Note: the PDK is modified. The flow below ran on IHP SG13G2 with a modified .lib file, in which the cells' delays, pin capacitances and power were randomly rescaled. The results are therefore not those of the original IHP SG13G2. The other PDK files (.lef, .gds, wire RC) are unchanged.

<file path="config.mk">
export PLATFORM = ihp-sg13g2
export DESIGN_NAME = barret_reduce_pipe_flat
export DESIGN_NICKNAME = d
export VERILOG_FILES = /design/src/rtl/barret_reduce_pipe_if.sv /design/src/rtl/barret_reduce_pipe.sv /design/src/flat_wrapper.sv
export SDC_FILE = /design/constraint.sdc
export NUM_CORES = 1
export LEC_CHECK = 0
export BUFFER_PORTS_ARGS = -buffer_cell sg13g2_buf_4
export CAP_MARGIN = 20
export CORE_AREA = 25 25 314 245
export DETAILED_ROUTE_END_ITERATION = 10
export DIE_AREA = 0 0 339 270
export GPL_TIMING_DRIVEN = 0
export HOLD_SLACK_MARGIN = 0.06
export LIB_FILES = /design/modified/sg13g2_stdcell_typ_1p20V_25C.lib
export SETUP_SLACK_MARGIN = 0.1
export SYNTH_ARGS = -nofsm -noshare
export SYNTH_HDL_FRONTEND = slang
export SYNTH_SLANG_ARGS = --single-unit
</file>
<file path="constraint.sdc">
create_clock -name clk -period 4.15 [get_ports clk]
set_input_delay 0.6225 -clock clk [delete_from_list [all_inputs] [get_ports clk]]
set_output_delay 0.6225 -clock clk [all_outputs]
set_load 0.005 [all_outputs]
</file>
<file path="src/rtl/barret_reduce_pipe_if.sv">
// barret_reduce_pipe_if: operand/result handshake bundle for barret_reduce_pipe.
// The slave modport is the reducer side; the master modport is the producer/consumer side.
// K and TAG_W must match the parameters of the reducer instance this bundle is bound to.
interface barret_reduce_pipe_if #(
    parameter int K     = 11,
    parameter int TAG_W = 8
);
    logic [2*K-1:0]   din_a;
    logic [TAG_W-1:0] din_tag;
    logic             din_valid;
    logic             din_ready;
    logic [K-1:0]     dout_r;
    logic [TAG_W-1:0] dout_tag;
    logic             dout_valid;
    logic             dout_ready;
    logic             busy;

    modport slave (
        input  din_a, din_tag, din_valid, dout_ready,
        output din_ready, dout_r, dout_tag, dout_valid, busy
    );

    modport master (
        output din_a, din_tag, din_valid, dout_ready,
        input  din_ready, dout_r, dout_tag, dout_valid, busy
    );
endinterface

</file>
<file path="src/rtl/barret_reduce_pipe.sv">
// barret_reduce_pipe: three-stage pipelined Barrett reducer, dout_r = din_a mod Q.
// S1 holds the operand, S2 holds the quotient estimate, S3 holds the corrected result.
// All stages advance together whenever the output slot is empty or being taken.
// Optional transfer statistics are compiled in when BARRET_STATS_EN is defined.
module barret_reduce_pipe #(
    parameter int Q     = 1607,
    parameter int K     = 11,
    parameter int TAG_W = 8
) (
    input  logic                clk,
    input  logic                rst,
`ifdef BARRET_STATS_EN
    input  logic                clr_stats,
    output logic [31:0]         stat_count,
    output logic [31:0]         stat_dbl,
`endif
    barret_reduce_pipe_if.slave bus
);
    // Barrett constant floor(2^(2K)/Q); fits in K+1 bits because Q > 2^(K-1).
    localparam logic [K:0]   MU  = (K+1)'((64'd1 << (2*K)) / 64'(Q));
    localparam logic [K+1:0] Q_R = (K+2)'(Q);
    localparam logic [2*K:0] Q_T = (2*K+1)'(Q);

    logic             adv;

    logic             s1_v_q;
    logic [2*K-1:0]   s1_x_q;
    logic [TAG_W-1:0] s1_tag_q;

    // Only the low K+2 bits of x are needed past S1: the remainder x - qh*Q is
    // known to lie in [0, 3Q), so it is exact modulo 2^(K+2).
    logic             s2_v_q;
    logic [K+1:0]     s2_x_q;
    logic [TAG_W-1:0] s2_tag_q;
    logic [K:0]       s2_qh_q;
    logic [K:0]       s2_qh_d;

    logic             s3_v_q;
    logic [K-1:0]     s3_r_q;
    logic [K-1:0]     s3_r_d;
    logic [TAG_W-1:0] s3_tag_q;

    logic [K:0]       x_hi;
    logic [K+1:0]     r0;
    logic [K+1:0]     r1;
    logic             sub1;
    logic             sub2;

    // The pipe moves only when the output register is free or is being read this cycle.
    assign adv = !s3_v_q | bus.dout_ready;

    // Quotient estimate from S1, remainder and up to two corrective subtractions from S2.
    always_comb begin
        // NOTE: every variable in this block is assigned on every path, so no latch is inferred.
        x_hi    = s1_x_q[2*K-1:K-1];
        s2_qh_d = (K+1)'(((2*K+2)'(x_hi) * (2*K+2)'(MU)) >> (K+1));
        r0      = s2_x_q - (K+2)'((2*K+1)'(s2_qh_q) * Q_T);
        sub1    = (r0 >= Q_R);
        r1      = sub1 ? (r0 - Q_R) : r0;
        sub2    = (r1 >= Q_R);
        s3_r_d  = K'(sub2 ? (r1 - Q_R) : r1);
    end

    // Pipeline registers: load together on adv, otherwise every stage holds.
    always_ff @(posedge clk or posedge rst) begin
        // NOTE: sequential state uses non-blocking assignments so each stage samples the
        // previous stage's pre-edge value, which is what makes this a pipeline.
        if (rst) begin
            s1_v_q   <= 1'b0;
            s1_x_q   <= '0;
            s1_tag_q <= '0;
            s2_v_q   <= 1'b0;
            s2_x_q   <= '0;
            s2_tag_q <= '0;
            s2_qh_q  <= '0;
            s3_v_q   <= 1'b0;
            s3_r_q   <= '0;
            s3_tag_q <= '0;
        end else if (adv) begin
            s1_v_q   <= bus.din_valid;
            s1_x_q   <= bus.din_a;
            s1_tag_q <= bus.din_tag;
            s2_v_q   <= s1_v_q;
            s2_x_q   <= s1_x_q[K+1:0];
            s2_tag_q <= s1_tag_q;
            s2_qh_q  <= s2_qh_d;
            s3_v_q   <= s2_v_q;
            s3_r_q   <= s3_r_d;
            s3_tag_q <= s2_tag_q;
        end
    end

    assign bus.din_ready  = adv;
    assign bus.dout_valid = s3_v_q;
    assign bus.dout_r     = s3_r_q;
    assign bus.dout_tag   = s3_tag_q;
    assign bus.busy       = s1_v_q | s2_v_q | s3_v_q;

`ifdef BARRET_STATS_EN
    logic        s3_dbl_q;
    logic        out_xfer;
    logic [31:0] stat_count_q;
    logic [31:0] stat_dbl_q;

    assign out_xfer = s3_v_q & bus.dout_ready;

    // Remember whether the result now in S3 needed both corrective subtractions.
    always_ff @(posedge clk or posedge rst) begin
        if (rst) begin
            s3_dbl_q <= 1'b0;
        end else if (adv) begin
            s3_dbl_q <= sub2;
        end
    end

    // Transfer counters; a clear takes priority over a coincident transfer.
    always_ff @(posedge clk or posedge rst) begin
        if (rst) begin
            stat_count_q <= '0;
            stat_dbl_q   <= '0;
        end else if (clr_stats) begin
            stat_count_q <= '0;
            stat_dbl_q   <= '0;
        end else if (out_xfer) begin
            stat_count_q <= stat_count_q + 32'd1;
            if (s3_dbl_q) begin
                stat_dbl_q <= stat_dbl_q + 32'd1;
            end
        end
    end

    assign stat_count = stat_count_q;
    assign stat_dbl   = stat_dbl_q;
`endif
endmodule

</file>
<file path="src/flat_wrapper.sv">
// flat-port wrapper written by rule: the top's interface ports become plain ports
module barret_reduce_pipe_flat 
#(
    parameter int Q     = 1607,
    parameter int K     = 11,
    parameter int TAG_W = 8
)
  (clk, rst, bus_din_a, bus_din_tag, bus_din_valid, bus_dout_ready, bus_din_ready, bus_dout_r, bus_dout_tag, bus_dout_valid, bus_busy);
  barret_reduce_pipe_if #(.K(K), .TAG_W(TAG_W)) bus_i ();
  input  logic clk;
  input  logic rst;
  input wire logic [$bits(bus_i.din_a)-1:0] bus_din_a;
  input wire logic [$bits(bus_i.din_tag)-1:0] bus_din_tag;
  input wire logic [$bits(bus_i.din_valid)-1:0] bus_din_valid;
  input wire logic [$bits(bus_i.dout_ready)-1:0] bus_dout_ready;
  output wire logic [$bits(bus_i.din_ready)-1:0] bus_din_ready;
  output wire logic [$bits(bus_i.dout_r)-1:0] bus_dout_r;
  output wire logic [$bits(bus_i.dout_tag)-1:0] bus_dout_tag;
  output wire logic [$bits(bus_i.dout_valid)-1:0] bus_dout_valid;
  output wire logic [$bits(bus_i.busy)-1:0] bus_busy;
  assign bus_i.din_a = bus_din_a;
  assign bus_i.din_tag = bus_din_tag;
  assign bus_i.din_valid = bus_din_valid;
  assign bus_i.dout_ready = bus_dout_ready;
  assign bus_din_ready = bus_i.din_ready;
  assign bus_dout_r = bus_i.dout_r;
  assign bus_dout_tag = bus_i.dout_tag;
  assign bus_dout_valid = bus_i.dout_valid;
  assign bus_busy = bus_i.busy;
  barret_reduce_pipe #(.Q(Q), .K(K), .TAG_W(TAG_W)) u_core (.clk(clk), .rst(rst), .bus(bus_i));
endmodule
</file>
<file path="ihp-sg13g2_excerpts/config.mk">
# Excerpt of ihp-sg13g2/config.mk
# The design's config.mk overrides what is set with ?=.
export DONT_USE_CELLS += \
sg13g2_lgcp_1 \
sg13g2_sighold \
sg13g2_slgcp_1 \
sg13g2_dfrbp_2
export IO_PLACER_V ?= Metal2
export IO_PLACER_H ?= Metal3
export CORE_MARGIN ?= 17.5
export PLACE_DENSITY ?= 0.65
export MIN_ROUTING_LAYER    ?= Metal2
export MAX_ROUTING_LAYER    ?= Metal5
</file>
<file path="ihp-sg13g2_excerpts/tech.lef">
# Excerpt of ihp-sg13g2/lef/sg13g2_tech.lef
LAYER Metal2
  TYPE ROUTING ;
  DIRECTION VERTICAL ;
  PITCH 0.48 ;
  WIDTH 0.20 ;
END Metal2
LAYER Metal3
  TYPE ROUTING ;
  DIRECTION HORIZONTAL ;
  PITCH 0.42 ;
  WIDTH 0.20 ;
END Metal3
LAYER Metal4
  TYPE ROUTING ;
  DIRECTION VERTICAL ;
  PITCH 0.48 ;
  WIDTH 0.20 ;
END Metal4
LAYER Metal5
  TYPE ROUTING ;
  DIRECTION HORIZONTAL ;
  PITCH 0.42 ;
  WIDTH 0.20 ;
END Metal5
# Excerpt of ihp-sg13g2/lef/sg13g2_stdcell.lef
SITE CoreSite
  CLASS CORE ;
  SIZE 0.48 BY 3.78 ;
END CoreSite
</file>
<file path="ihp-sg13g2_excerpts/setRC.tcl">
# Excerpt of ihp-sg13g2/setRC.tcl
# Resistance in kohm and capacitance in pF, per um of wire. Final timing uses extracted values instead.
set_layer_rc -layer Metal2 -resistance 2.53519E-03 -capacitance 1.69121E-04
set_layer_rc -layer Metal3 -resistance 1.54329E-03 -capacitance 1.82832E-04
set_layer_rc -layer Metal4 -resistance 6.31424E-04 -capacitance 1.66454E-04
set_layer_rc -layer Metal5 -resistance 6.84051E-04 -capacitance 8.57431E-05
set_wire_rc -signal -resistance 2.07259E-03 -capacitance 1.73072E-04
set_wire_rc -clock -resistance 2.48603E-03 -capacitance 1.44812E-04
</file>
<file path="ihp-sg13g2_excerpts/modified/cells.lib">
/* Modified .lib (not the original IHP SG13G2 values) */
/* An excerpt, not the whole library; the values are the modified ones that the flow read. Cells:
   for some kinds of gate, the type with the most total area after synthesis of run 1. Some cells of
   the worst setup path after synthesis of run 1 are included. Delay tables are given for some arcs
   of that path, cut to the rows and columns near its slews and loads. Of an arc's conditions, only
   those that set its delay on the path are kept. The other tables are samples, cut to their first
   index points. Other cells, attributes and tables are omitted. */
/* /design/modified/sg13g2_stdcell_typ_1p20V_25C.lib (modified) */
library (sg13g2_stdcell_typ_1p20V_25C) {
  delay_model : table_lookup;
  capacitive_load_unit (1,pf);
  leakage_power_unit : "1pW";
  time_unit : "1ns";
  voltage_unit : "1V";
  input_threshold_pct_fall : 50;
  input_threshold_pct_rise : 50;
  nom_voltage : 1.2;
  output_threshold_pct_fall : 50;
  output_threshold_pct_rise : 50;
  slew_lower_threshold_pct_fall : 20;
  slew_lower_threshold_pct_rise : 20;
  slew_upper_threshold_pct_fall : 80;
  slew_upper_threshold_pct_rise : 80;
  power_lut_template (POWER_7x7ds1) {
    variable_1 : input_transition_time;
    variable_2 : total_output_net_capacitance;
  }
  lu_table_template (TIMING_DELAY_7x7ds1) {
    variable_1 : input_net_transition;
    variable_2 : total_output_net_capacitance;
  }
  power_lut_template (passive_POWER_7x1ds1) {
    variable_1 : input_transition_time;
  }
  cell (sg13g2_a21oi_1) {
    area : 9.072;
    cell_leakage_power : 92.7264;
    pin (Y) {
      direction : "output";
      function : "!((A1*A2)+B1)";
    }
    pin (A1) {
      direction : "input";
      capacitance : 0.00337559;
      rise_capacitance : 0.00334423;
      fall_capacitance : 0.00340695;
    }
    pin (A2) {
      direction : "input";
      capacitance : 0.00341543;
      rise_capacitance : 0.00346732;
      fall_capacitance : 0.00336354;
    }
    pin (B1) {
      direction : "input";
      capacitance : 0.00322368;
      rise_capacitance : 0.00330266;
      fall_capacitance : 0.00314472;
    }
  }
  cell (sg13g2_a221oi_1) {
    area : 14.5152;
    pin (Y) {
      direction : "output";
      function : "!((A1*A2)+(B1*B2)+C1)";
      timing () {
        related_pin : "A1";
        timing_sense : negative_unate;
        timing_type : combinational;
        when : "(A2 * B1 * !B2 * !C1)";
        cell_rise (TIMING_DELAY_7x7ds1) {
          index_1 ("0.0966, 0.174, 0.3294");
          index_2 ("0.001, 0.0234");
          values ( \
            "0.140542, 0.351312", \
            "0.161003, 0.375183", \
            "0.190381, 0.41803" \
          );
        }
      }
    }
    pin (A1) {
      direction : "input";
      capacitance : 0.00332254;
      rise_capacitance : 0.0032942;
      fall_capacitance : 0.00335087;
    }
    pin (A2) {
      direction : "input";
      capacitance : 0.00336277;
      rise_capacitance : 0.00341685;
      fall_capacitance : 0.00330869;
    }
    pin (B1) {
      direction : "input";
      capacitance : 0.00327547;
      rise_capacitance : 0.00326616;
      fall_capacitance : 0.00328479;
    }
    pin (B2) {
      direction : "input";
      capacitance : 0.00338306;
      rise_capacitance : 0.00345548;
      fall_capacitance : 0.00331065;
    }
    pin (C1) {
      direction : "input";
      capacitance : 0.00319861;
      rise_capacitance : 0.00328537;
      fall_capacitance : 0.00311184;
    }
  }
  cell (sg13g2_and2_1) {
    area : 9.072;
    cell_leakage_power : 99.0792;
    pin (X) {
      direction : "output";
      function : "(A*B)";
      timing () {
        related_pin : "A";
        timing_sense : positive_unate;
        timing_type : combinational;
        cell_rise (TIMING_DELAY_7x7ds1) {
          index_1 ("0.0186, 0.0966");
          index_2 ("0.001, 0.0234, 0.039");
          values ( \
            "0.110054, 0.224236, 0.296783", \
            "0.163489, 0.279287, 0.351708" \
          );
        }
      }
    }
    pin (A) {
      direction : "input";
      capacitance : 0.00233916;
      rise_capacitance : 0.00234082;
      fall_capacitance : 0.00233748;
    }
    pin (B) {
      direction : "input";
      capacitance : 0.00233323;
      rise_capacitance : 0.00238234;
      fall_capacitance : 0.00228412;
    }
  }
  cell (sg13g2_buf_1) {
    area : 7.2576;
    cell_leakage_power : 81.6346;
    pin (X) {
      direction : "output";
      function : "A";
    }
    pin (A) {
      direction : "input";
      capacitance : 0.00205968;
      rise_capacitance : 0.00208638;
      fall_capacitance : 0.00203299;
    }
  }
  cell (sg13g2_buf_4) {
    area : 14.5152;
    pin (X) {
      direction : "output";
      function : "A";
      timing () {
        related_pin : "A";
        timing_sense : positive_unate;
        timing_type : combinational;
        cell_fall (TIMING_DELAY_7x7ds1) {
          index_1 ("0.0186, 0.0966");
          index_2 ("0.001, 0.0936");
          values ( \
            "0.0917936, 0.18617", \
            "0.146772, 0.242631" \
          );
        }
      }
    }
    pin (A) {
      direction : "input";
      capacitance : 0.00336896;
      rise_capacitance : 0.00351187;
      fall_capacitance : 0.00322605;
    }
  }
  cell (sg13g2_dfrbpq_1) {
    area : 48.9888;
    cell_leakage_power : 408.413;
    pin (Q) {
      direction : "output";
      function : "IQ";
      timing () {
        related_pin : "CLK";
        timing_sense : non_unate;
        timing_type : rising_edge;
        cell_fall (TIMING_DELAY_7x7ds1) {
          index_1 ("0.0186, 0.0966");
          index_2 ("0.001, 0.0234, 0.039");
          values ( \
            "0.171256, 0.232121, 0.270541", \
            "0.213002, 0.274007, 0.312579" \
          );
        }
      }
    }
    pin (CLK) {
      direction : "input";
      capacitance : 0.00227114;
      rise_capacitance : 0.00243487;
      fall_capacitance : 0.00208012;
      internal_power () {
        rise_power (passive_POWER_7x1ds1) {
          index_1 ("0.0186, 0.0966, 0.174");
          values ( \
            "0.0119305, 0.0115133, 0.0115419" \
          );
        }
      }
    }
    pin (D) {
      direction : "input";
      capacitance : 0.00116409;
      rise_capacitance : 0.00115581;
      fall_capacitance : 0.00117237;
    }
    pin (RESET_B) {
      direction : "input";
      capacitance : 0.00417106;
      rise_capacitance : 0.0041792;
      fall_capacitance : 0.00416427;
    }
    ff (IQ,IQN) {
      clear : "RESET_B'";
      clocked_on : "CLK";
      next_state : "D";
    }
  }
  cell (sg13g2_inv_1) {
    area : 5.4432;
    cell_leakage_power : 90.7246;
    pin (Y) {
      direction : "output";
      function : "!(A)";
      timing () {
        related_pin : "A";
        timing_sense : negative_unate;
        timing_type : combinational;
        cell_rise (TIMING_DELAY_7x7ds1) {
          index_1 ("0.0186, 0.0966");
          index_2 ("0.001, 0.0234");
          values ( \
            "0.0331092, 0.136684", \
            "0.0641318, 0.20508" \
          );
        }
      }
    }
    pin (A) {
      direction : "input";
      capacitance : 0.00352696;
      rise_capacitance : 0.00359062;
      fall_capacitance : 0.00346332;
    }
  }
  cell (sg13g2_mux2_1) {
    area : 18.144;
    cell_leakage_power : 165.047;
    pin (X) {
      direction : "output";
      function : "(!S*A0)+(S*A1)";
      timing () {
        related_pin : "S";
        timing_sense : negative_unate;
        timing_type : combinational;
        when : "(A0 * !A1)";
        cell_fall (TIMING_DELAY_7x7ds1) {
          index_1 ("0.0186, 0.0966");
          index_2 ("0.001, 0.0234");
          values ( \
            "0.203752, 0.300885", \
            "0.252828, 0.349856" \
          );
        }
      }
    }
    pin (A0) {
      direction : "input";
      capacitance : 0.00275274;
      rise_capacitance : 0.00279478;
      fall_capacitance : 0.0027107;
    }
    pin (A1) {
      direction : "input";
      capacitance : 0.00285576;
      rise_capacitance : 0.00289763;
      fall_capacitance : 0.0028139;
    }
    pin (S) {
      direction : "input";
      capacitance : 0.00499981;
      rise_capacitance : 0.00504562;
      fall_capacitance : 0.00495399;
    }
  }
  cell (sg13g2_nand2_1) {
    area : 7.2576;
    cell_leakage_power : 55.247;
    pin (Y) {
      direction : "output";
      function : "!(A*B)";
    }
    pin (A) {
      direction : "input";
      capacitance : 0.00303023;
      rise_capacitance : 0.00307402;
      fall_capacitance : 0.00298643;
    }
    pin (B) {
      direction : "input";
      capacitance : 0.00312703;
      rise_capacitance : 0.00325083;
      fall_capacitance : 0.00300321;
    }
  }
  cell (sg13g2_nand4_1) {
    area : 10.8864;
    pin (Y) {
      direction : "output";
      function : "!(A*B*C*D)";
      timing () {
        related_pin : "D";
        timing_sense : negative_unate;
        timing_type : combinational;
        cell_fall (TIMING_DELAY_7x7ds1) {
          index_1 ("0.0966, 0.174, 0.3294");
          index_2 ("0.001, 0.0234, 0.039");
          values ( \
            "0.122937, 0.327683, 0.466571", \
            "0.142945, 0.354183, 0.493679", \
            "0.172314, 0.400037, 0.543041" \
          );
        }
      }
    }
    pin (A) {
      direction : "input";
      capacitance : 0.00301458;
      rise_capacitance : 0.00304759;
      fall_capacitance : 0.00298156;
    }
    pin (B) {
      direction : "input";
      capacitance : 0.00316086;
      rise_capacitance : 0.00326233;
      fall_capacitance : 0.00305937;
    }
    pin (C) {
      direction : "input";
      capacitance : 0.00318052;
      rise_capacitance : 0.00329534;
      fall_capacitance : 0.00306571;
    }
    pin (D) {
      direction : "input";
      capacitance : 0.00314931;
      rise_capacitance : 0.00327733;
      fall_capacitance : 0.00302129;
    }
  }
  cell (sg13g2_nor2_1) {
    area : 7.2576;
    cell_leakage_power : 67.9973;
    pin (Y) {
      direction : "output";
      function : "!(A+B)";
    }
    pin (A) {
      direction : "input";
      capacitance : 0.00374004;
      rise_capacitance : 0.00370498;
      fall_capacitance : 0.00377509;
    }
    pin (B) {
      direction : "input";
      capacitance : 0.00359044;
      rise_capacitance : 0.00368111;
      fall_capacitance : 0.00349977;
    }
  }
  cell (sg13g2_nor2_2) {
    area : 10.8864;
    pin (Y) {
      direction : "output";
      function : "!(A+B)";
      timing () {
        related_pin : "B";
        timing_sense : negative_unate;
        timing_type : combinational;
        cell_fall (TIMING_DELAY_7x7ds1) {
          index_1 ("0.174, 0.3294");
          index_2 ("0.001, 0.0234, 0.039");
          values ( \
            "0.069472, 0.161396, 0.202351", \
            "0.0866265, 0.215006, 0.269619" \
          );
        }
      }
    }
    pin (A) {
      direction : "input";
      capacitance : 0.00713808;
      rise_capacitance : 0.00708185;
      fall_capacitance : 0.00719432;
    }
    pin (B) {
      direction : "input";
      capacitance : 0.00689331;
      rise_capacitance : 0.00707388;
      fall_capacitance : 0.00671274;
    }
  }
  cell (sg13g2_o21ai_1) {
    area : 9.072;
    cell_leakage_power : 107.644;
    pin (Y) {
      direction : "output";
      function : "!((A1+A2)*B1)";
      timing () {
        related_pin : "B1";
        timing_sense : negative_unate;
        timing_type : combinational;
        when : "(!A1 * A2)";
        cell_fall (TIMING_DELAY_7x7ds1) {
          index_1 ("0.0966, 0.174, 0.3294");
          index_2 ("0.001, 0.0234");
          values ( \
            "0.0831363, 0.267146", \
            "0.101018, 0.321826", \
            "0.123895, 0.406144" \
          );
        }
      }
      internal_power () {
        related_pin : "B1";
        rise_power (POWER_7x7ds1) {
          index_1 ("0.0186, 0.0966, 0.174");
          index_2 ("0.001, 0.0234, 0.039");
          values ( \
            "0.00160531, 0.00209212, 0.00208489", \
            "0.00145993, 0.00186839, 0.00190533", \
            "0.00160048, 0.00173127, 0.00186052" \
          );
        }
      }
    }
    pin (A1) {
      direction : "input";
      capacitance : 0.00310183;
      rise_capacitance : 0.00318705;
      fall_capacitance : 0.00301661;
    }
    pin (A2) {
      direction : "input";
      capacitance : 0.00307335;
      rise_capacitance : 0.00324534;
      fall_capacitance : 0.00290137;
    }
    pin (B1) {
      direction : "input";
      capacitance : 0.00295286;
      rise_capacitance : 0.00303565;
      fall_capacitance : 0.00287007;
    }
  }
  cell (sg13g2_or2_1) {
    area : 9.072;
    cell_leakage_power : 164.3;
    pin (X) {
      direction : "output";
      function : "(A+B)";
      timing () {
        related_pin : "A";
        timing_sense : positive_unate;
        timing_type : combinational;
        cell_rise (TIMING_DELAY_7x7ds1) {
          index_1 ("0.0186, 0.0966");
          index_2 ("0.001, 0.0234");
          values ( \
            "0.060876, 0.132128", \
            "0.101013, 0.17283" \
          );
        }
      }
    }
    pin (A) {
      direction : "input";
      capacitance : 0.00251812;
      rise_capacitance : 0.00250849;
      fall_capacitance : 0.00252775;
    }
    pin (B) {
      direction : "input";
      capacitance : 0.00234306;
      rise_capacitance : 0.00239594;
      fall_capacitance : 0.00229018;
    }
  }
  cell (sg13g2_xnor2_1) {
    area : 14.5152;
    cell_leakage_power : 208.401;
    pin (Y) {
      direction : "output";
      function : "!(A^B)";
      timing () {
        related_pin : "B";
        timing_sense : non_unate;
        timing_type : combinational;
        cell_rise (TIMING_DELAY_7x7ds1) {
          index_1 ("0.174, 0.3294");
          index_2 ("0.001, 0.0234, 0.039");
          values ( \
            "0.0885277, 0.237972, 0.32469", \
            "0.111348, 0.294973, 0.389696" \
          );
        }
      }
      internal_power () {
        related_pin : "B";
        rise_power (POWER_7x7ds1) {
          index_1 ("0.0186, 0.0966");
          index_2 ("0.001, 0.0234");
          values ( \
            "0.00779557, 0.00776317", \
            "0.00746512, 0.00761962" \
          );
        }
      }
    }
    pin (A) {
      direction : "input";
      capacitance : 0.00517205;
      rise_capacitance : 0.00520258;
      fall_capacitance : 0.00514151;
    }
    pin (B) {
      direction : "input";
      capacitance : 0.00468125;
      rise_capacitance : 0.00470084;
      fall_capacitance : 0.00466165;
    }
  }
}
</file>
The following results are with the modified .lib, not the original.
# Word level (Yosys, flattened, before mapping)
# Index checks and enable logic that the tools add are counted.
# word_totals
regBits,85
in_bits,34
out_inout_bits,22
elab_cells,23
# classes
n_addsub,3
mul,2
n_lt_le_gt_ge,2
n_mux,2
n_bitwise,3
n_reduce_logical,1
# op_table
cell,count
"13-bit by 11-bit greater-or-equal comparator with 1-bit output, second input constant",2
"12-bit by 11-bit multiplier with 23-bit output, second input constant",1
"12-bit by 11-bit multiplier with 13-bit output, second input constant",1
13-bit two-way mux,1
"13-bit by 11-bit subtractor with 13-bit output, second input constant",1
13-bit subtractor,1
11-bit two-way mux,1
"11-bit subtractor, second input constant",1
1-bit OR,3
1-bit zero test,1

# Logic depth before layout (Yosys ltp)
# Gate-level depths: netlist of run 1.
# logic_depth
depth_word,6
ltp_mapped,24
mapped_depth_nobuf,18

# Worst setup path before layout of run 1
# Ideal clock, no wire load.
# synth_path
path_kind,flip-flop to flip-flop
from,register u_core.s2_qh_q[0]
to,register u_core.s3_r_q[10] (netlist: u_core.bus.dout_r[10])
setup_time_ns,0.142
arrival_ns,3.954
t_required_ns,4.008
setup_slack_ns,0.055
stages_incl_launch_ff,22
path_buffers,4
period_less_slack_ns,4.095
path_cell_list,dfrbpq_1 buf_8 buf_4 o21ai_1 nand4_1 xnor2_1 a221oi_1 a221oi_1 nor4_2 nor2_2 o21ai_1 buf_4 mux2_1 buf_4 o21ai_1 xnor2_1 a21oi_2 o21ai_1 a221oi_1 o21ai_1 o21ai_1 mux2_1
# synth_via
elab_chain_len,6
elab_cells_between_ends,8
cone_classes,3 x add/sub; 1 x mul; 2 x order compare; 2 x mux
# synth_rtl
element,line,text
"start, declared",barret_reduce_pipe.sv:35,logic [K:0] s2_qh_q;
"start signal, assigned",barret_reduce_pipe.sv:86,s2_qh_q <= s2_qh_d;
12-bit by 11-bit multiplier with 13-bit output *,barret_reduce_pipe.sv:57,r0 = s2_x_q - (K+2)'((2*K+1)'(s2_qh_q) * Q_T);
13-bit subtractor *,barret_reduce_pipe.sv:57,
13-bit by 11-bit subtractor with 13-bit output / 13-bit by 11-bit greater-or-equal comparator with 1-bit output (equally long branches),"barret_reduce_pipe.sv:59, barret_reduce_pipe.sv:58",
13-bit two-way mux *,barret_reduce_pipe.sv:59,r1 = sub1 ? (r0 - Q_R) : r0;
11-bit subtractor / 13-bit by 11-bit greater-or-equal comparator with 1-bit output (equally long branches),"barret_reduce_pipe.sv:61, barret_reduce_pipe.sv:60",
11-bit two-way mux *,barret_reduce_pipe.sv:61,s3_r_d = K'(sub2 ? (r1 - Q_R) : r1);
"end signal, assigned",barret_reduce_pipe.sv:88,s3_r_q <= s3_r_d;
"end, declared",barret_reduce_pipe.sv:39,logic [K-1:0] s3_r_q;
# Every way passes the cells marked *; elsewhere a longest branch is shown, timed or not.
# A chain may end at the register's enable or synchronous reset.

# Worst setup path in the final report of run 1
# layout_path
from,register u_core.s2_qh_q[1]
to,register u_core.s3_r_q[10] (netlist: u_core.bus.dout_r[10])
# The elaborated chain is that of the path after synthesis.

# The excerpt's cells in the synthesized netlist of run 1
# synth_cell_usage
cell,count,area_um2
dfrbpq_1,85,4164.0
xnor2_1,102,1480.6
o21ai_1,135,1224.7
mux2_1,65,1179.4
nor2_1,117,849.1
nand2_1,115,834.6
a21oi_1,79,716.7
buf_1,60,435.5
a221oi_1,26,377.4
inv_1,34,185.1
and2_1,19,172.4
buf_4,11,159.7
or2_1,12,108.9
nand4_1,4,43.5
nor2_2,3,32.7
other types (22),306,3515.0
total,1173,15479.1

# Worst setup path after synthesis of run 1, arc by arc
# Ideal clock, no wire load.
# synth_launch
path_kind,flip-flop to flip-flop
launch_clock_arrival_ns,0.0000
# synth_path_arcs
cell,pins,edges,input_slew_ns,load_cap_pF,arc_delay_ns
dfrbpq_1,CLK->Q,rise->fall,0.0000,0.0111,0.1888
buf_8,A->X,fall->fall,0.0483,0.0337,0.1305
buf_4,A->X,fall->fall,0.0427,0.0308,0.1393
o21ai_1,A1->Y,fall->rise,0.0569,0.0033,0.1571
nand4_1,D->Y,rise->fall,0.1259,0.0047,0.1644
xnor2_1,B->Y,fall->fall,0.1078,0.0137,0.1522
a221oi_1,A1->Y,fall->rise,0.1018,0.0154,0.2774
a221oi_1,A2->Y,rise->fall,0.2703,0.0180,0.2398
nor4_2,B->Y,fall->rise,0.1822,0.0071,0.2672
nor2_2,B->Y,rise->fall,0.1875,0.0134,0.1235
o21ai_1,A1->Y,fall->rise,0.0920,0.0035,0.1809
buf_4,A->X,rise->rise,0.1243,0.0244,0.2098
mux2_1,S->X,rise->fall,0.0668,0.0032,0.2437
buf_4,A->X,fall->fall,0.0539,0.0316,0.1481
o21ai_1,A1->Y,fall->rise,0.0582,0.0095,0.2294
xnor2_1,B->Y,rise->rise,0.2259,0.0102,0.1620
a21oi_2,A2->Y,rise->fall,0.1358,0.0223,0.1360
o21ai_1,A2->Y,fall->rise,0.0969,0.0070,0.2131
a221oi_1,B1->Y,rise->fall,0.1835,0.0030,0.1147
o21ai_1,A1->Y,fall->rise,0.0903,0.0030,0.1743
o21ai_1,B1->Y,rise->fall,0.1215,0.0028,0.1047
mux2_1,A1->X,fall->fall,0.1112,0.0012,0.1967
# synth_path_end
arrival_ns,3.9535
t_required_ns,4.0082
setup_slack_ns,0.0546

The following results are with the modified .lib, not the original.
==> metrics.md, run 1 <==
| Metric | Value |
|---|---|
| GP Congestion | `0.4658` |
| Crit path DAT | `5.08 ns` |
| Cell mode on critical path | `buf_16` |
| Unrepaired setup endpoints after global routing | `yes` |
| Outcome | `finished, violations left` |
| CP Data Required Time | `4.34 ns` |
| Worst skew pair latency | `0.34 ns` |
| Fin. max-slew vios | `0` |
| Pre-antenna DRT Iters | `5` |
| CTS buffer count | `17` |
| Initial Util | `24.91%` |
| Endpoints failing hold | `0` |
| Startpoint types | `flop` |
| Share of cells above drive strength 1 | `15.85%` |
| CP Max Fanout | `5` |
| Largest cells by area after synthesis | `dfrbpq_1 (27%), xnor2_1 (9.6%), o21ai_1 (7.9%)` |
| Bufs on Longest Clock Path | `2` |
| Max-cap violations | `0` |
| Busiest grt layer | `Metal2` |
| Multi-input logic area | `0.01022 mm^2` |
| Syn nets | `1207` |
| Yosys reg bits | `85` |
| Failing checks | `max-fanout violations, negative setup slack` |
| Row Count | `57` |
| Register area | `0.004166 mm^2` |
| Final ANT Viol Nets | `0` |
| DRT iter0 DRCs | `632` |
| Boundary pin count | `56` |
| RR Startpoint | `u_core.s2_qh_q[1]` |
| Largest area contributor in the netlist | `dfrbpq_1` |
| Area grow syn2layout | `26.71%` |
| Warnings from Yosys | `1` |
| Sequential element share of the synthesized area | `26.90%` |
| Core area | `0.06216 mm^2` |
| Hold wc startpoint | `u_core.s2_v_q` |
| Yosys top cell area share | `26.90%` |
| Overflow after GRT | `0` |
| Crit path time final | `4.886 ns` |
| Crit. End Element | `flop` |
| Skew final | `0.01783 ns` |
| Count of cell types in the netlist | `37` |
| Fin crit share | `117.7%` |
| Drc violations | `0` |
| Setup TNS | `-6.403 ns` |
| Syn Inst Count | `1173` |
| First-pass GRT wire length | `62320 um` |
| Final worst setup slack | `-0.7360 ns` |
| Worst Hold Endpoint | `u_core.bus.dout_valid` |
| Layout Nets | `1489` |
| Fill cell count | `4077` |
| Largest net degree at the start of global routing | `17` |
| Root cell of the clock tree | `buf_16` |
| Hold path depth | `1` |
| N_taps | `0` |
| Crit path kind | `flop to flop` |
| Total Die Area | `0.09153 mm^2` |
| Final setup violation count | `11` |
| Reg2Reg Capture Point | `u_core.bus.dout_r[10]` |
| Ant. Diodes | `0` |
| Placement Setup Slack | `-1.829 ns` |
| Tightest Pin Transition | `0.5898 ns` |
| Initial antenna violation count | `0` |
| Avg Cell Area, Syn | `13.20 um^2` |
| CTS clk-pin slew, worst paths | `0.04 ns` |
| Vias in the first global route | `9271` |
| TritonCTS clock tree | `done` |
| Via count | `9392` |
| H-tree Lvls | `4` |
| Die H | `270 um` |
| Clk sink count | `85` |
| Flop2flop setup slack | `-0.74 ns` |
| Port Buf Inserts | `55` |
| Max-fanout violation count | `1` |
| Vias per inst | `6.415` |
| Fin Hold WS | `0.3449 ns` |
| CP peak stage delay | `0.35 ns` |
| Worst Reg-to-Reg Cells | `27` |
| Metal2 usage | `13.11%` |
| Syn Std Cell Area | `0.01548 mm^2` |
| Grt Metal3 use | `9.756%` |
| Worst slew margin | `76.48%` |
| Detailed placement HPWL | `31120 um` |
| Max Clock Freq | `204.7 MHz` |
| Metal4 usage | `0.09732%` |
| Hold WC Path Type | `flop to flop` |
| Die width | `339 um` |
| Slowest CP cell | `o21ai_1` |
| Final wirelength | `40680 um` |
| Wire per inst | `27.79 um` |
| Total track usage | `5.680%` |
kinds of logic after synthesis:
kind of cell              Yosys count  synth area share [%]
muxes                              66                 7.748
and+or+nand+nor                   438                 24.05
buffers and inverters             135                 7.912
DFF                                85                 26.90
AOI/OAI and AO/OA                 307                 20.07
xor gates and xnor gates          142                 13.32
registers in the layout, indices dropped and copies added (netlist names):
signal                 count
u_core.bus.dout_valid      1
u_core.bus.dout_tag        8
u_core.s2_x_q             13
u_core.s2_tag_q            8
u_core.s1_tag_q            8
u_core.s2_v_q              1
u_core.bus.dout_r         11
u_core.s1_x_q             22
u_core.s2_qh_q            12
u_core.s1_v_q              1
per-stage QoR:
stage	std cells	util [%]	instance area, um^2
after detailed placement	1312	27.21	16910
after floorplan	1173	-	15500
final	1464	31.56	19620
after global routing	1464	31.56	19620
after CTS	1437	30.96	19250
after global placement	1228	26.23	16300
placed cells by master, fill, tap and decap left out, types with 6 or more instances in the layout:
cell	synthesis	layout
a21o_1	31	30
a21oi_1	79	78
a221oi_1	26	26
a22oi_1	35	35
and2_1	19	19
and3_1	7	7
buf_1	60	206
buf_16	0	29
buf_2	17	54
buf_4	11	75
buf_8	12	27
dfrbpq_1	85	84
inv_1	34	29
mux2_1	65	65
nand2_1	115	111
nand2_2	2	6
nand2b_1	40	40
nand3_1	34	34
nand3b_1	8	8
nor2_1	117	107
nor2_2	3	13
nor2b_1	36	31
nor3_1	21	17
nor3_2	3	7
o21ai_1	135	135
or2_1	12	12
xnor2_1	102	102
xor2_1	40	40
cell usage after synthesis:
| cell | number |
|---|---|
| a21o_1 | 31 |
| a21oi_1 | 79 |
| a21oi_2 | 1 |
| a221oi_1 | 26 |
| a22oi_1 | 35 |
| and2_1 | 19 |
| and3_1 | 7 |
| and4_1 | 1 |
| and4_2 | 1 |
| buf_1 | 60 |
| buf_2 | 17 |
| buf_4 | 11 |
| buf_8 | 12 |
| dfrbpq_1 | 85 |
| inv_1 | 34 |
| inv_2 | 1 |
| mux2_1 | 65 |
| mux2_2 | 1 |
| nand2_1 | 115 |
| nand2_2 | 2 |
| nand2b_1 | 40 |
| nand3_1 | 34 |
| nand3b_1 | 8 |
| nand4_1 | 4 |
| nor2_1 | 117 |
| nor2_2 | 3 |
| nor2b_1 | 36 |
| nor3_1 | 21 |
| nor3_2 | 3 |
| nor4_1 | 6 |
| nor4_2 | 2 |
| o21ai_1 | 135 |
| or2_1 | 12 |
| or3_1 | 5 |
| or4_1 | 2 |
| xnor2_1 | 102 |
| xor2_1 | 40 |
critical path, delay by kind of cell, from the launching register on:
family	cells	cell delay, ns
AOI/OAI and AO/OA	6	1.28
buffers and inverters	9	1.12
xor gates and xnor gates	5	0.78
muxes	3	0.69
and+or+nand+nor	4	0.65
DFF	1	0.22
cell type report:
cell class,instances,share of cell area [%]
repair buffers,265,14.82
plain buffers,98,6.364
multi-input cells,953,52.10
clock buffers,28,4.440
inverters,35,1.045
flip-flops and latches,85,21.24
timing repair:
action	CTS	global route
setup buffers	102	34
hold buffers	0	0
gates resized for setup	107	44
pin swaps	73	53
cloned	0	0
setup endpoints to repair	14	18
how the worst max path moves through the flow:
| stage | startpoint | end | depth (start not counted) |
|---|---|---|---|
| final | u_core.s2_qh_q[1] | u_core.bus.dout_r[10] | 27 |
| after global routing | u_core.s2_qh_q[1] | u_core.bus.dout_r[10] | 27 |
| after CTS | u_core.s2_qh_q[1] | u_core.bus.dout_r[10] | 27 |
| after detailed placement | u_core.s2_qh_q[0] | u_core.bus.dout_r[10] | 24 |
| after global placement | u_core.s2_qh_q[1] | u_core.bus.dout_r[10] | 22 |
| after floorplan | u_core.s2_qh_q[1] | u_core.bus.dout_r[10] | 21 |
metal layers:
metal / wire length [um] / vias to the layer above
Metal1: - / 4648
Metal4: 1873 / 14
Metal5: 217 / -
Metal2: 19400 / 4345
Metal3: 19180 / 385
Power of run 1 is left out: the tool's default activity adds up to more than one toggle a clock period on the data nets, which glitch-free logic cannot reach.
==> inputs of run 2 (changes only) <==
CORE_AREA = 25 25 249 308   (was 25 25 314 245)
DIE_AREA = 0 0 274 333   (was 0 0 339 270)
The following results are with the modified .lib, not the original.
==> run 2 against run 1 <==
  * The flow still finishes with violations (max-fanout violations, negative setup slack)
  * First-iteration DRC count rose by 27%
  * Final area rose by 1.1%
  * Cell count rose by 0.82%
  * Global-route usage barely moved
  * Wire length rose by 0.33%
  * Non-clock buffer count rose by 12
  * Register-to-register slack improved by 0.19 ns
  * Count of clock-buffer cells in the layout did not move
==> metrics.md, run 2 (synthesis results as in run 1) <==
| Metric | Value |
|---|---|
| Root cell of the clock tree | `buf_16` |
| Fin crit share | `113.1% (-4.7 points)` |
| Final Non-Filler Cells | `1476 (+0.82%)` |
| Outcome | `finished, violations left` |
| Failing checks | `max-fanout violations, negative setup slack` |
| Endpoints failing hold | `0 (unchanged)` |
| First-pass GRT wire length | `61410 um (-1.5%)` |
| Crit path from | `u_core.s2_qh_q[3]` |
| Worst skew pair latency | `0.33 ns (about the same)` |
| Overflow after GRT | `0 (unchanged)` |
| Row Count | `74 (+30%)` |
| Die H | `333 um (+23%)` |
| Max-cap violations | `0 (unchanged)` |
| Area grow syn2layout | `28.12%` |
| Most flop-heavy register | `u_core.s1_x_q` |
| Die width | `274 um (-19%)` |
| Max-fanout violation count | `1 (unchanged)` |
| Skew final | `0.01382 ns (-0.004015 ns)` |
| Final ANT Viol Nets | `0 (unchanged)` |
| Drc violations | `0 (unchanged)` |
| Crit path kind | `flop to flop` |
| N_taps | `0 (unchanged)` |
| Ant. Diodes | `0 (unchanged)` |
| Fin. max-slew vios | `0 (unchanged)` |
| Crit. End Element | `flop` |
| Wire per inst | `27.65 um (-0.49%)` |
| Max Clock Freq | `213.1 MHz (+4.1%)` |
| Unrepaired setup endpoints after global routing | `yes` |
| CTS clk-pin slew, worst paths | `0.04 ns (about the same)` |
| Worst slew margin | `79.38% (+2.9 points)` |
| Largest net degree at the start of global routing | `17 (unchanged)` |
| Commonest non-fill, non-tap cell in the layout | `buf_1` |
| Startpoint types | `flop` |
| Most frequent cells in the layout | `buf_1 (221), o21ai_1 (135), nor2_1 (108)` |
| Flop2flop setup slack | `-0.54 ns (+0.19 ns)` |
| Core area | `0.06243 mm^2 (+0.45%)` |
| H-tree Lvls | `4 (unchanged)` |
| Boundary pin count | `56 (unchanged)` |
| Hold WC Path Type | `flop to flop` |
| Layout Nets | `1501 (+0.81%)` |
| RR Startpoint | `u_core.s2_qh_q[3]` |
| Vias per inst | `6.637 (+3.5%)` |
| Port Buf Inserts | `55 (unchanged)` |
| Clk sink count | `85 (unchanged)` |
| Detailed placement HPWL | `30730 um (-1.2%)` |
| Final worst setup slack | `-0.5431 ns (+0.1930 ns)` |
| Inst Count DP | `1313 (+0.076%)` |
| Total track usage | `5.646% (-0.034 points)` |
| CTS buffer count | `17 (unchanged)` |
| GP Congestion | `0.5044 (+8.3%)` |
| Crit path time final | `4.693 ns (-0.1930 ns)` |
| Share of cells above drive strength 1 | `16.06% (+0.21 points)` |
| Final setup violation count | `11 (unchanged)` |
| Worst setup path endpoint | `u_core.bus.dout_r[3]` |
| Initial antenna violation count | `0 (unchanged)` |
| Largest regs | `u_core.s1_x_q: 22 flops, u_core.s2_x_q: 13 flops, u_core.s2_qh_q: 12 flops` |
| Pre-antenna DRT Iters | `5 (unchanged)` |
| Total Die Area | `0.09124 mm^2 (-0.31%)` |
| TritonCTS clock tree | `done` |
| Bufs on Longest Clock Path | `2 (unchanged)` |
| Reg2Reg Capture Point | `u_core.bus.dout_r[3]` |
| Placement Setup Slack | `-1.845 ns (-0.01619 ns)` |
| Final wirelength | `40810 um (+0.33%)` |
| Fin Hold WS | `0.3370 ns (-0.007928 ns)` |
| DRT iter0 DRCs | `805 (+27%)` |
| Tightest Pin Transition | `0.5171 ns (-0.07270 ns)` |
| CP Max Fanout | `8 (+3)` |
| CP Data Required Time | `4.31 ns (-0.03 ns)` |
| Crit path DAT | `4.85 ns (-0.23 ns)` |
| Vias in the first global route | `8895 (-4.1%)` |
| Hold wc startpoint | `u_core.s2_v_q` |
| Via count | `9796 (+4.3%)` |
| Max reg flops | `22 (unchanged)` |
| Initial Util | `24.80% (-0.11 points)` |
| Number of hold buffers added after CTS | `0 (unchanged)` |
| Worst Reg-to-Reg Cells | `27 (unchanged)` |
[run 2: cell count changes in the layout (fill, tap and decap cells not counted), moves of 2 or more]
cell     delta
buf_1      +15
buf_16      +3
buf_2       -3
buf_4       -5
buf_8       +2
nand2_1     -6
nand2_2     +6
nor2b_1     +2
nor2b_2     -2
[run 2: per-layer routing]
layer / wire length [um] / part of all wire [%] / global-route usage [%] / vias to the layer above
Metal1: - / - / - / 4682
Metal2: 20670 / 51 / 15.30 / 4519
Metal3: 15370 / 38 / 7.513 / 587
Metal4: 4702 / 12 / 0.6697 / 8
Metal5: 69 / 0.17 / 0 / -
[run 2: metrics by stage]
stage                     setup TNS [ns]  instance area (um^2)  util, %
after floorplan                        0                 15500        -
after global placement            -4.253                 16300    26.11
after detailed placement          -17.12                 16920    27.10
after CTS                         -3.149                 19490    31.21
after global routing              -7.603                 19830    31.77
final                             -4.828                 19830    31.77
[run 2: critical path, cell delays in order (launching register included)]
cell and delay (ns):
dfrbpq_1 0.20, buf_8 0.13, buf_16 0.12, buf_16 0.12, nor2_1 0.27, nor2_2 0.16
nor4_2 0.28, nand2_1 0.15, a221oi_1 0.17, buf_2 0.20, buf_2 0.16, mux2_1 0.24
and3_1 0.16, buf_8 0.14, and3_2 0.18, buf_1 0.13, buf_1 0.11, buf_1 0.12
buf_1 0.15, nand2_1 0.08, a21o_2 0.15, nor2b_2 0.06, nor3_2 0.27, buf_1 0.23
nand2_2 0.15, o21ai_1 0.12, nand4_1 0.15, o21ai_1 0.10
[run 2: area by class of cell]
class	count	area, um^2
buffer	98	1326
clock buffer	28	870.9
fill	4092	42600
inverter	35	206.8
multi-input combinational	953	10240
sequential	85	4168
timing repair buffer	277	3021
[run 2: how the worst min path moves through the flow]
stage	slack, ns	depth (start not counted)	to
floorplan	0.30	1	u_core.bus.dout_valid
global placement	0.32	1	u_core.bus.dout_valid
global route	0.36	1	u_core.bus.dout_valid
detailed placement	0.32	1	u_core.bus.dout_valid
finish	0.34	1	u_core.bus.dout_valid
CTS	0.33	1	u_core.bus.dout_valid
[run 2: timing repair]
item,4_1_cts,5_1_grt
endpoints found under the setup margin,11,16
setup buffers,96,45
pin swaps,75,51
endpoints found under the hold margin,0,0
gates resized for setup,144,29
Power of run 2 is left out for the same reason.
==> inputs of run 3 (changes only) <==
PLACE_DENSITY = 0.39   (was unset)
The following results are with the modified .lib, not the original.
==> run 3 against run 2 <==
  * The flow still finishes with violations (max-fanout violations, negative setup slack)
  * Fmax decreased by 0.24%
  * First-iteration DRC count fell by 36%
  * Flip-flop and latch count unchanged
  * Critical path depth increased by 1
  * Wire length is 7.4% higher
  * Cell count rose by 3.5%
  * Worst setup slack got worse by 0.011 ns
  * Largest cell class unchanged
==> metrics.md, run 3 (synthesis results as in run 1) <==
| Metric | Value |
|---|---|
| Initial antenna violation count | `0 (unchanged)` |
| Hold path depth | `1 (unchanged)` |
| Hold WC Path Type | `flop to flop` |
| Ant. Diodes | `0 (unchanged)` |
| Largest net degree at the start of global routing | `17 (unchanged)` |
| CP Max Fanout | `8 (unchanged)` |
| Vias per inst | `6.086 (-8.3%)` |
| Max Clock Freq | `212.6 MHz (-0.24%)` |
| Commonest non-fill, non-tap cell in the layout | `buf_1` |
| Worst skew pair latency | `0.33 ns (about the same)` |
| Most flop-heavy register | `u_core.s1_x_q` |
| Crit path DAT | `4.87 ns (+0.02 ns)` |
| Bufs on Longest Clock Path | `2 (unchanged)` |
| First-pass GRT wire length | `66060 um (+7.6%)` |
| Core area | `0.06243 mm^2 (unchanged)` |
| Crit path time final | `4.704 ns (+0.01123 ns)` |
| Row Count | `74 (unchanged)` |
| Max-fanout violation count | `1 (unchanged)` |
| Crit. End Element | `flop` |
| Wire per inst | `28.71 um (+3.8%)` |
| N_taps | `0 (unchanged)` |
| Outcome | `finished, violations left` |
| Port Buf Inserts | `55 (unchanged)` |
| Crit path from | `u_core.s2_qh_q[3]` |
| Final ANT Viol Nets | `0 (unchanged)` |
| DRT iter0 DRCs | `515 (-36%)` |
| Total Die Area | `0.09124 mm^2 (unchanged)` |
| Drc violations | `0 (unchanged)` |
| GP Congestion | `0.4896 (-2.9%)` |
| Final setup violation count | `11 (unchanged)` |
| Worst Hold Endpoint | `u_core.bus.dout_r[2]` |
| Fin crit share | `113.4% (+0.27 points)` |
| Crit path kind | `flop to flop` |
| Overflow after GRT | `0 (unchanged)` |
| Pre-antenna DRT Iters | `4 (-1)` |
| Worst slew margin | `76.66% (-2.7 points)` |
| Skew final | `0.01386 ns (+0.00004750 ns)` |
| Share of cells above drive strength 1 | `16.50% (+0.45 points)` |
| CP peak stage delay | `0.26 ns (-0.02 ns)` |
| Final wirelength | `43850 um (+7.4%)` |
| Max-cap violations | `0 (unchanged)` |
| Layout Nets | `1552 (+3.4%)` |
| Failing checks | `max-fanout violations, negative setup slack` |
| CP Data Required Time | `4.32 ns (about the same)` |
| Total track usage | `6.246% (+0.60 points)` |
| Most frequent cells in the layout | `buf_1 (258), o21ai_1 (135), nand2_1 (110)` |
| Final worst setup slack | `-0.5543 ns (-0.01123 ns)` |
| Detailed placement HPWL | `34460 um (+12%)` |
| Clk sink count | `85 (unchanged)` |
| RR Startpoint | `u_core.s2_qh_q[3]` |
| Hold wc startpoint | `u_core.bus.dout_r[2]` |
| H-tree Lvls | `4 (unchanged)` |
| Cell mode on critical path | `o21ai_1` |
| Startpoint types | `flop` |
| Reg2Reg Capture Point | `u_core.bus.dout_r[9]` |
| Number of hold buffers added after CTS | `0 (unchanged)` |
| Root cell of the clock tree | `buf_16` |
| Worst Reg-to-Reg Cells | `28 (+3.7%)` |
| Vias in the first global route | `9302 (+4.6%)` |
| Flop2flop setup slack | `-0.55 ns (about the same)` |
| Max reg flops | `22 (unchanged)` |
| Die width | `274 um (unchanged)` |
| Fin. max-slew vios | `0 (unchanged)` |
| Boundary pin count | `56 (unchanged)` |
| Slowest CP cell | `mux2_1` |
| Via count | `9293 (-5.1%)` |
| Tightest Pin Transition | `0.5853 ns (+0.06825 ns)` |
| Initial Util | `24.80% (unchanged)` |
| CTS clk-pin slew, worst paths | `0.04 ns (about the same)` |
| Die H | `333 um (unchanged)` |
| Setup TNS | `-4.800 ns (+0.02747 ns)` |
| Fill cell count | `4272 (+4.4%)` |
| Largest regs | `u_core.s1_x_q: 22 flops, u_core.s2_x_q: 13 flops, u_core.s2_qh_q: 12 flops` |
| Endpoints failing hold | `0 (unchanged)` |
| Unrepaired setup endpoints after global routing | `yes` |
| TritonCTS clock tree | `done` |
| CTS buffer count | `17 (unchanged)` |
| Area grow syn2layout | `30.80%` |
==> run 3: cell types whose count changed in the layout (fill, tap and decap cells not counted), moves of 4 or more <==
cell and delta:
buf_2 +5, buf_16 -4, buf_8 +10, nand2_1 +5
nand2_2 -5, buf_1 +37
==> run 3: final cells by class <==
cell class,instances,area [um^2],area share [%]
plain buffers,97,1288,6.362
repair buffers,329,3471,17.14
flip-flops and latches,85,4169,20.59
inverters,35,210.5,1.039
clock buffers,28,870.9,4.301
multi-input cells,953,10240,50.56
==> run 3: metrics by stage <==
step	cells	area [um^2]	hold slack [ns]	util (%)	worst slack [ns]
2_1_floorplan	1173	15500	0.3043	-	0.09334
3_3_place_gp	1228	16300	0.3341	26.11	-0.8431
3_5_place_dp	1313	16920	0.3189	27.10	-2.153
4_1_cts	1474	19510	0.3479	31.25	-0.4398
5_1_grt	1527	20250	0.3633	32.43	-0.9653
6_report	1527	20250	0.3458	32.43	-0.5543
==> run 3: how the worst max path moves through the flow <==
stage | end | slack [ns] | depth (start not counted)
after global routing | u_core.bus.dout_r[10] | -0.97 | 26
after floorplan | u_core.bus.dout_r[10] | 0.09 | 21
after CTS | u_core.bus.dout_r[10] | -0.44 | 24
after detailed placement | u_core.bus.dout_r[10] | -2.15 | 24
final | u_core.bus.dout_r[9] | -0.55 | 28
after global placement | u_core.bus.dout_r[10] | -0.84 | 20
==> run 3: routing by layer <==
metal	GRT usage [%]	wire length, um	vias to the layer above
Metal1	-	-	4790
Metal2	16.11	24300	4298
Metal3	9.496	18420	203
Metal4	0.06511	1113	2
Metal5	0	2	-
==> run 3: critical path: cells and delay by family (launching register included) <==
| kind | cells | cell delay [ns] |
|---|---|---|
| muxes | 1 | 0.26 |
| DFF | 1 | 0.21 |
| xor gates and xnor gates | 3 | 0.51 |
| AOI/OAI and AO/OA | 7 | 0.98 |
| buffers and inverters | 11 | 1.75 |
| and+or+nand+nor | 6 | 0.82 |
==> run 3: timing repair <==
item,4_1_cts,5_1_grt
gates resized for setup,125,55
gates cloned,0,0
setup buffers,138,59
endpoints found under the setup margin,13,16
pin swaps,81,76
Power of run 3 is left out for the same reason.
